==> src/rtl/seq_mul_pkg.sv <==
// Shared types and constants for the sequential shift-and-add multiplier.
package seq_mul_pkg;

    // Default operand width and the matching product width.
    localparam int DEF_WIDTH = 32;
    localparam int PWIDTH    = 2 * DEF_WIDTH;

    // Control states: waiting for a request, iterating, presenting the result.
    typedef enum logic [1:0] {
        IDLE = 2'd0,
        CALC = 2'd1,
        DONE = 2'd2
    } state_t;

endpackage

==> src/rtl/mul_adder.sv <==
// Combinational full-width adder for the multiplier accumulator.
// The accumulator never exceeds the product width, so the carry-out is dropped.
module mul_adder #(
    parameter int W = 64
) (
    input  logic [W-1:0] a_i,
    input  logic [W-1:0] b_i,
    output logic [W-1:0] sum_o
);

    assign sum_o = a_i + b_i;

endmodule

==> src/rtl/seq_mul_unit.sv <==
// Sequential unsigned multiplier: one multiplier bit is consumed per clock,
// adding the shifted multiplicand into the accumulator when that bit is set.
// Optional macro SEQ_MUL_EARLY_EXIT_EN: finish as soon as no set multiplier
// bits remain, instead of always running WIDTH iterations.
module seq_mul_unit
    import seq_mul_pkg::*;
#(
    parameter int WIDTH = DEF_WIDTH
) (
    input  logic                 clk,
    input  logic                 rst_n,
    input  logic                 start,
    input  logic [WIDTH-1:0]     a,
    input  logic [WIDTH-1:0]     b,
    output logic                 busy,
    output logic                 done,
    output logic [2*WIDTH-1:0]   product
);

    localparam int PW = 2 * WIDTH;
    localparam int CW = $clog2(WIDTH);
    localparam logic [CW-1:0] LAST = CW'(WIDTH - 1);

    state_t          state_q;
    logic [PW-1:0]   acc_q;
    logic [PW-1:0]   mcand_q;
    logic [WIDTH-1:0] mplier_q;
    logic [CW-1:0]   count_q;
    logic            busy_q;
    logic            done_q;
    logic [PW-1:0]   product_q;

    logic [PW-1:0]   sum;
    logic [PW-1:0]   acc_d;
    logic [PW-1:0]   mcand_d;
    logic [WIDTH-1:0] mplier_d;
    logic [CW-1:0]   count_d;
    logic            last_step;

    mul_adder #(
        .W (PW)
    ) u_adder (
        .a_i   (acc_q),
        .b_i   (mcand_q),
        .sum_o (sum)
    );

    // Next values for one shift-and-add iteration and the exit decision.
    always_comb begin
        acc_d    = mplier_q[0] ? sum : acc_q;
        mcand_d  = mcand_q << 1;
        mplier_d = mplier_q >> 1;
        count_d  = count_q + 1'b1;
`ifdef SEQ_MUL_EARLY_EXIT_EN
        last_step = (count_q == LAST) || (mplier_d == '0);
`else
        last_step = (count_q == LAST);
`endif
    end

    // Control FSM with registered handshake outputs and the datapath registers.
    always_ff @(posedge clk or negedge rst_n) begin
        if (!rst_n) begin
            state_q   <= IDLE;
            acc_q     <= '0;
            mcand_q   <= '0;
            mplier_q  <= '0;
            count_q   <= '0;
            busy_q    <= 1'b0;
            done_q    <= 1'b0;
            product_q <= '0;
        end else begin
            case (state_q)
                IDLE: begin
                    if (start) begin
                        acc_q    <= '0;
                        mcand_q  <= {{WIDTH{1'b0}}, a};
                        mplier_q <= b;
                        count_q  <= '0;
                        busy_q   <= 1'b1;
                        state_q  <= CALC;
                    end
                end
                CALC: begin
                    acc_q    <= acc_d;
                    mcand_q  <= mcand_d;
                    mplier_q <= mplier_d;
                    count_q  <= count_d;
                    if (last_step) begin
                        product_q <= acc_d;
                        done_q    <= 1'b1;
                        state_q   <= DONE;
                    end
                end
                DONE: begin
                    done_q  <= 1'b0;
                    busy_q  <= 1'b0;
                    state_q <= IDLE;
                end
                default: begin
                    done_q  <= 1'b0;
                    busy_q  <= 1'b0;
                    state_q <= IDLE;
                end
            endcase
        end
    end

    assign busy    = busy_q;
    assign done    = done_q;
    assign product = product_q;

endmodule

==> config.mk <==
export PLATFORM = asap7
export DESIGN_NAME = seq_mul_unit
export DESIGN_NICKNAME = d
export VERILOG_FILES = /design/src/rtl/seq_mul_pkg.sv /design/src/rtl/mul_adder.sv /design/src/rtl/seq_mul_unit.sv
export SDC_FILE = /design/constraint.sdc
export NUM_CORES = 1
export LEC_CHECK = 0
export ABC_AREA = 1
export ABC_CLOCK_PERIOD_IN_PS = 820
export BUFFER_PORTS_ARGS = -buffer_cell BUFx2_ASAP7_75t_R
export CAP_MARGIN = 15
export CELL_PAD_IN_SITES_DETAIL_PLACEMENT = 1
export CELL_PAD_IN_SITES_GLOBAL_PLACEMENT = 2
export CORE_MARGIN = 1
export CORE_UTILIZATION = 44
export CORNER = TC
export CTS_CLUSTER_DIAMETER = 8
export DETAILED_ROUTE_END_ITERATION = 10
export PLACE_DENSITY_LB_ADDON = 0.05
export REMOVE_ABC_BUFFERS = 1
export SLEW_MARGIN = 40
export SYNTH_ARGS = -nofsm -noshare
export SYNTH_HDL_FRONTEND = slang
export SYNTH_SLANG_ARGS = --single-unit
==> constraint.sdc <==
# times in ps, capacitances in fF
create_clock -name clk -period 820 [get_ports clk]
set_input_delay 82 -clock clk [delete_from_list [all_inputs] [get_ports clk]]
set_output_delay 82 -clock clk [all_outputs]
set_load 1 [all_outputs]
# Yosys cells after proc, flatten, opt, wreduce, memory -nomap -nowiden
# Index checks and enable logic that the tools add are counted.
[word_totals]
reg_bits = 233
latchBits = 0
ramBits = 0
romBits = 0
inputBits = 67
mem_count = 0
[op_classes]
add_sub_neg = 2
mul = 0
div = 0
magnitude_cmp = 0
eq_ne = 4
shifts = 0
n_mux = 16
bitwise = 2
reduce_logical = 7
[op_table]
columns = ["op", "n"]
rows = [
  ["64-bit one-hot mux with 2 select lines", 2],
  ["64-bit two-way mux", 3],
  ["64-bit adder", 1],
  ["32-bit one-hot mux with 2 select lines", 1],
  ["32-bit two-way mux", 1],
  ["5-bit one-hot mux with 2 select lines", 1],
  ["2-bit AND reduction", 5],
  ["5-bit by 1-bit adder with 5-bit output (second input constant)", 1],
  ["5-bit equality test (second input constant)", 1],
  ["5-bit two-way mux", 1],
  ["2-bit two-way mux", 2],
  ["2-bit inequality test (second input constant)", 2],
  ["1-bit one-hot mux with 2 select lines", 2],
  ["2-bit one-hot mux with 2 select lines", 1],
  ["2-bit by 1-bit equality test with 1-bit output (second input constant)", 1],
  ["2-bit zero test", 1],
  ["1-bit two-way mux", 2],
  ["1-bit NOT", 2],
  ["2-bit nonzero test", 1],
]

# Longest topological paths before layout
# Gate-level depths: netlist of run 1.
[logic_depth]
ltp_word = 3
mapped_depth = 15

# By module
# A second synthesis of run 1 with hierarchy kept.
[hier_totals]
cells_unflattened = 2303
hier_area_um2 = 295.959
[modules_own_cells]
columns = ["mod", "instances", "cells_each", "area_each_um2", "seq_area_each_um2"]
rows = [
  ["seq_mul_unit", 1, 1202, 177.337, 88.326],
  ["mul_adder", 1, 1101, 118.623, 0.000],
]

# Least setup slack after synthesis of run 1
# No wires, ideal clock.
[synth_timing]
path_type = "reg2reg"
start = "reg mcand_q[0]"
end = "reg acc_q[62]"
setup_time_ps = 28.3
t_arrival_ps = 336.8
slack_ps = 454.9
path_stages_with_launch = 14
path_cell_list = "DFFASRHQNx1 -> NOR2x1 -> FAx1 -> INVx1 -> NAND2x2 -> NOR2x1 -> OAI21x1 -> NOR2x2 -> OAI21x1 -> AOI21x1 -> NOR2x1 -> XOR2x1 -> AOI21x1 -> OAI21x1"
[synth_between]
elab_chain_cells = 3
[synth_rtl]
columns = ["item", "line_no", "rtl"]
rows = [
  ["start: declaration", "seq_mul_unit.sv:26", "logic [PW-1:0] mcand_q;"],
  ["start signal: assignment", "seq_mul_unit.sv:77", "mcand_q <= {{WIDTH{1'b0}}, a};"],
  ["start signal: assignment", "seq_mul_unit.sv:86", "mcand_q <= mcand_d;"],
  ["64-bit adder", "mul_adder.sv:11", "assign sum_o = a_i + b_i;"],
  ["64-bit two-way mux", "seq_mul_unit.sv:50", "acc_d = mplier_q[0] ? sum : acc_q;"],
  ["64-bit one-hot mux with 2 select lines", "seq_mul_unit.sv:73", "case (state_q)"],
  ["end signal: assignment", "seq_mul_unit.sv:65", "acc_q <= '0;"],
  ["end signal: assignment", "seq_mul_unit.sv:76", "acc_q <= '0;"],
  ["end signal: assignment", "seq_mul_unit.sv:85", "acc_q <= acc_d;"],
  ["end: declaration", "seq_mul_unit.sv:25", "logic [PW-1:0] acc_q;"],
]
# No other way between the ends.
# A chain may end at the register's enable or synchronous reset.

# Worst setup path after layout of run 1
[layout_timing]
start = "reg state_q[1]"
end = "reg product_q[31], in the netlist product[31]"
[layout_between]
elab_chain_cells = 2
[layout_rtl]
columns = ["item", "line_no", "rtl"]
rows = [
  ["start: declaration", "seq_mul_unit.sv:24", "state_t state_q;"],
  ["start signal: assignment", "seq_mul_unit.sv:64", "state_q <= IDLE;"],
  ["start signal: assignment", "seq_mul_unit.sv:81", "state_q <= CALC;"],
  ["start signal: assignment", "seq_mul_unit.sv:92", "state_q <= DONE;"],
  ["2-bit by 1-bit equality test with 1-bit output", "seq_mul_unit.sv:73", ""],
  ["2-bit AND reduction (no source line)", "--", ""],
  ["end signal: assignment", "seq_mul_unit.sv:71", "product_q <= '0;"],
  ["end signal: assignment", "seq_mul_unit.sv:90", "product_q <= acc_d;"],
  ["end: declaration", "seq_mul_unit.sv:31", "logic [PW-1:0] product_q;"],
]
# No other way between the ends.

==> results.md, run 1 <==
- Worst Setup Start Kind: register
- Post-DP HPWL: 5.21 mm
- Top-count cell post-synth: INVx1
- Die W: 26.8 um
- Period utilisation layout: 0.562
- Chip height: 26.8 um
- DRC Markers: 0
- Area contributors post-synth: DFFASRHQNx1 33%, AOI21x1 9.7%, NOR2x1 9.1%
- CP max FO: 45
- Core area: 606 um^2
- Initial core utilization: 0.445
- # IOs: 133
- FF-to-FF Start: state_q[1]
- Xor/xnor share of the synthesized area: 0.0790
- Status: complete, no violations
- Post-DR wirelength/cell: 2.44 um
- Cell Chain, Critical Path: INVx1, NOR2x1, BUFx6f, BUFx6f, BUFx6f, INVx4, BUFx16f, BUFx6f, AO21x1, AO21x1, OAI22x1
- Rows: 91
- Compound-Gate Fraction of Synth Area: 0.300
- Final Hold Fails: 0
- Max clock buf depth: 3
- Most common cell on crit path: BUFx6f
- Library cells used by synthesis: 35
- Post-synthesis adder-cell area fraction: 0.00270
- PwrDens: 10200 nW/um^2
- Post-Syn Area: 270 um^2
- Arr. time, crit path: 527 ps
- H-tree depth: 1
- Vias in the first global route: 18.6k
- Min Tclk post-route: 461 ps
- Growth of design area from synthesis to finish: 12.7%
- Global route overflow: 0
- Fin. max-slew vios: 0
- CTS Buf Count: 25
- Synth warn: 1
- Largest net degree at the start of global routing: 82
- CTS resizes: 0
- Iteration-0 DRC Markers: 303
- Worst r2r path cells: 11
- Layout cell share with drive strength beyond 1: 0.214
- Ys flop type: DFFASRHQNx1
- Ant diodes: 0
- Pwr Total: 3.09 mW
- Delay of the slowest critical-path stage: 94 ps
- Slew margin rel.: 0.440
- CTS tree: built
- Final WL: 6.57 mm
- Pleak: 218 nW
- Synth top area share: 0.328
- Hold Path Origin: a[0]
- Hold endpoint: mcand_q[0]
- GP Congestion: 0.589
- Fmax: 2170 MHz
- Crit-path slowest cell: DFFASRHQNx1
- Top cells by count, synth: 365 x INVx1, 280 x NOR2x1, 233 x DFFASRHQNx1
- Crit path kind: register to register
- Routed Antenna Nets: 0
- Data required time of the worst path: 887 ps
- Latest clock arrival within the worst-skew pair: 102 ps
- Largest family of logic cells by synthesized area: compound AO/OA/AOI/OAI gates
- Register bit total from synthesis: 233
- Gr usage total: 0.112
- Simple-gate share of the synthesized area: 0.201
- Maxcap violations: 0
- Synthesized area per cell: 0.125 um^2
- Fraction of registers with async set/reset: 1.00
- Full die area: 716 um^2
- Port Buffers: 132
- Yosys top cell by area: DFFASRHQNx1
- R2r setup slk: 359 ps
- Gate count of the mapped netlist: 2163
- Slew @ Worst Pin: 179 ps
- Worst vdd ir: 0.00341 V
- # setup viols final: 0
- DR vias/cell: 7.14
- # nets final: 2564
- Hold crit path type: input port to register
- Unrepaired setup endpoints after global routing: false
- First-pass GRT wire length: 10.2 mm
- Critical Path End Type: register
- First-pass detailed-route iteration total: 3
- Clk root buf: BUFx8
- TritonCTS Sinks: 233
- Setup TNS: 0 ps
- Hold Crit Depth: 2
- Seq/Total Area, Yosys: 0.328
- Reg clk slew, reported paths: 13 ps
- DR vias: 19.3k
- Clock Skew: 12.9 ps
- Worst R2R End: product[31]
-- sequential cells by signal, summed over array words and instances (netlist names) --
name / flops
acc_q: 64
mcand_q: 64
product: 64
mplier_q: 32
count_q: 5
state_q: 2
busy: 1
done: 1
-- logic make-up (layout without fill, tap and decap cells) --
family                   Yosys count  in the layout
AO/OA/AOI/OAI                    739            739
XOR/XNOR                         131            131
adder cells (fa/ha/maj)            5              5
buffers and inverters            471            591
flip-flops                       233            233
other                              1            233
AND/OR/NAND/NOR                  583            583
-- layout by cell type, fill, tap and decap left out, types with 46 or more instances in the layout --
cell,count
INVx1,361
NOR2x1,280
DFFASRHQNx1,233
TIEHIx1,233
AOI21x1,224
OAI21x1,185
NAND2x1,177
AO21x1,174
BUFx2,134
OA21x2,76
XOR2x2,68
AO32x1,46
-- repair_timing --
action | CTS | global route
hold endpoints to repair | 42 | 13
hold buffers | 1 | 1
setup buffers | 0 | 0
-- where the power goes --
group	leakage [nW]	internal, mW	total, mW	switching (mW)
Clock	15.7	0.228	0.399	0.172
Sequential	37.8	0.531	0.698	0.167
Combinational	165	0.831	1.99	1.16
Total	218	1.59	3.09	1.50
-- stage by stage --
stage | instance area [um^2] | setup WS [ps] | cells | hold slack (ps) | util
after floorplan | 273 | -364 | 2307 | 56.0 | -
after global placement | 290 | 274 | 2640 | 59.8 | 0.478
after detailed placement | 291 | 365 | 2645 | 60.1 | 0.480
after CTS | 302 | 350 | 2692 | 1.94 | 0.499
after global routing | 304 | 342 | 2697 | 0.429 | 0.501
final | 304 | 359 | 2697 | 6.07 | 0.501
-- critical path, delay by kind of cell, from the launching register on --
| family | cells | cell delay (ps) |
|---|---|---|
| simple gates | 1 | 30 |
| buf+inv | 7 | 209 |
| flops | 1 | 94 |
| compound gates | 3 | 79 |
-- metal layers --
metal	global-route usage	share of wire	wire length (um)
M7	0	0	0
M3	0.249	0.53	3470
M2	0.256	0.39	2540
M4	0.0176	0.058	383
M6	0	0	0
M5	0.0186	0.026	174
-- worst max path at each step --
stage | start | to | slack [ps] | depth (start not counted)
detailed placement | state_q[1] | product[32] | 365 | 11
global placement | state_q[1] | product[32] | 274 | 7
CTS | state_q[1] | product[31] | 350 | 11
finish | state_q[1] | product[31] | 359 | 11
global route | state_q[1] | product[31] | 342 | 11
floorplan | state_q[1] | product[24] | -364 | 6
-- cell type report --
type | count | area (um^2)
Tie cell | 233 | 10.2
Multi-Input combinational cell | 1458 | 157
Tap cell | 182 | 5.31
Sequential cell | 233 | 88.3
Fill cell | 4343 | 303
Inverter | 383 | 17.2
Clock buffer | 29 | 8.24
Timing Repair Buffer | 162 | 14.3
Clock inverter | 17 | 3.19
No activity file was read; power rests on OpenSTA's default activity.
==> inputs of run 2 (changes only) <==
ABC_CLOCK_PERIOD_IN_PS = 370   (was 820)
CORE_UTILIZATION = 37   (was 44)
clock period = 370 ps   (was 820 ps; I/O delays follow)
==> run 2 against run 1 <==
  * The flow now finishes with violations (setup timing)
  * Total power rose to 2.5 times the previous value
  * Via count increased by 11%
  * Setup slack got worse by 370 ps
  * Global-route usage fell by 0.29 points
  * Register-to-register slack got worse by 370 ps
  * Count of clock-buffer cells in the layout is 2 lower
  * Sequential share of layout area fell by 3.8 points
  * Die area rose by 17%
  * Hold slack hardly changed
  * Non-clock buffer count up 469
  * Clock power rose by 140%
  * Critical path depth increased by 1
  * Critical endpoint is now acc_q[47]
  * Largest power group unchanged
  * Highest routed layer unchanged
==> results.md, run 2 (same netlist as run 1, synthesis figures left out) <==
- Initial core utilization: 0.374 (-0.0703)
- Placed instance area: 313 um^2 (+7.5%)
- Reg clk slew, reported paths: 14 ps (about the same)
- Period utilisation layout: 1.03 (+0.472)
- Largest net degree at the start of global routing: 114 (+39%)
- H-tree depth: 1 (unchanged)
- Pleak: 280 nW (+28%)
- DP Worst Slack: -18.9 ps (-383 ps)
- PwrDens: 22500 nW/um^2 (+120%)
- Worst Setup Start Kind: register
- Slew margin rel.: 0.498 (+0.0581)
- Full die area: 841 um^2 (+17%)
- Pwr Total: 7.86 mW (+150%)
- Port Buffers: 132 (unchanged)
- First-pass GRT wire length: 11.6 mm (+14%)
- Min Tclk post-route: 382 ps (-78.2 ps)
- # setup viols final: 28 (+28)
- Crit path kind: register to register
- Slew @ Worst Pin: 161 ps (-18.6 ps)
- Worst setup margin: -12.3 ps (-372 ps)
- GP Congestion: 0.626 (+6.4%)
- Die W: 29.0 um (+8.4%)
- Setup TNS: -138 ps (-138 ps)
- Growth of design area from synthesis to finish: 29.7%
- # IOs: 133 (unchanged)
- Final core utilization: 0.485 (-0.0158)
- First-pass detailed-route iteration total: 4 (+1)
- Vias in the first global route: 20.8k (+12%)
- Layout cell share with drive strength beyond 1: 0.362 (+0.148)
- Worst vdd ir: 0.00877 V (+160%)
- Post-DR wirelength/cell: 2.33 um (-4.3%)
- Fmax: 2620 MHz (+20%)
- Clock Skew: 14.2 ps (+1.31 ps)
- Status: finished with violations
- Global route overflow: 0 (unchanged)
- Latest clock arrival within the worst-skew pair: 105 ps (+3 ps)
- Core area: 720 um^2 (+19%)
- # nets final: 3035 (+18%)
- Critical Path End Type: register
- Max clock buf depth: 3 (unchanged)
- CTS tree: built
- DRC Markers: 0 (unchanged)
- Fin area: 350 um^2 (+15%)
- Fin. max-slew vios: 0 (unchanged)
- Most frequent cells in the layout: 344 x INVx1, 302 x BUFx3, 292 x BUFx2
- CP max FO: 4 (-91%)
- Failing checks: setup timing
- Clk root buf: BUFx8
- Arr. time, crit path: 454 ps (-73 ps)
- Gr usage total: 0.109 (-0.00285)
- Unrepaired setup endpoints after global routing: true
- Chip height: 29.0 um (+8.4%)
- Data required time of the worst path: 442 ps (-445 ps)
- DR vias: 21.4k (+11%)
- Rows: 99 (+8.8%)
- Post-DP HPWL: 5.83 mm (+12%)
- Maxcap violations: 0 (unchanged)
- Commonest non-fill, non-tap cell in the layout: INVx1
- CTS Buf Count: 27 (+8.0%)
- TritonCTS Sinks: 233 (unchanged)
- Final WL: 7.54 mm (+15%)
- Iteration-0 DRC Markers: 289 (-4.6%)
- Hold crit path type: input port to register
- Final Hold Fails: 0 (unchanged)
- Routed Antenna Nets: 0 (unchanged)
- Ant diodes: 0 (unchanged)
- DR vias/cell: 6.63 (-7.2%)
[run 2: changes by cell type in the layout (fill, tap and decap cells not counted), moves of 5 or more]
cell / delta
NAND2x2: +24
BUFx3: +290
BUFx6f: +24
AO21x1: -5
INVx2: +16
NOR2x2: +23
NOR2x1: -23
INVx1: -17
BUFx2: +158
NAND2x1: -24
AO21x2: +5
[run 2: cell type report]
type                            count  area (um^2)
Tie cell                          233         10.2
Multi-Input combinational cell   1458          160
Timing Repair Buffer              631         53.5
Clock inverter                     22         4.67
Inverter                          383         17.5
Tap cell                          248         7.23
Sequential cell                   233         88.3
Fill cell                        5080          371
Clock buffer                       27         8.22
[run 2: timing repair]
item,4_1_cts,5_1_grt
endpoints found under the setup margin,57,95
gates resized for setup,30,46
pin swaps,95,124
setup buffers,51,43
hold buffers,161,0
hold endpoints to repair,207,0
[run 2: path summary, 6_finish.rpt]
path / start / endpoint / slack (ps) / cells after the start
worst max-delay path: acc_q[4] / acc_q[47] / -12 / 12
worst min-delay path: a[15] / mcand_q[15] / 6 / 5
worst max register to register: acc_q[4] / acc_q[47] / -12 / 12
worst min register to register: product[27] / product[27] / 59 / 1
max in group asynchronous: rst_n / product[7] / 171 / 7
min in group asynchronous: rst_n / product[59] / 20 / 5
[run 2: critical path: stages (launching register included)]
cell and delay, ps:
DFFASRHQNx1 75, XNOR2x2 42, NOR2x2 14, NAND2x1 15, NOR2x1 16, BUFx3 22
OAI21x1 25, AOI21x1 33, OAI21x1 21, NAND2x1 15, XOR2x2 36, AOI21x1 14
OAI21x1 16
[run 2: power by group]
part	internal, mW	switching, mW	total (mW)
Sequential	1.18	0.242	1.42
Clock	0.524	0.424	0.949
Combinational	2.50	3.00	5.50
[run 2: metal layers]
| layer | vias up | wire (um) | track usage | part of all wire |
|---|---|---|---|---|
| M7 | - | 0 | 0 | 0 |
| M6 | 0 | 0 | 0 | 0 |
| M5 | 0 | 161 | 0.0153 | 0.021 |
| M4 | 135 | 330 | 0.0160 | 0.044 |
| M3 | 625 | 4060 | 0.247 | 0.54 |
| M2 | 12400 | 2990 | 0.247 | 0.40 |
| M1 | 8258 | - | - | - |
[run 2: stage by stage]
stage	hold slack (ps)	std cells
2_1_floorplan	15.8	2307
3_3_place_gp	39.2	2933
3_5_place_dp	38.8	2933
4_1_cts	0.652	3194
5_1_grt	0.620	3235
6_report	6.09	3235
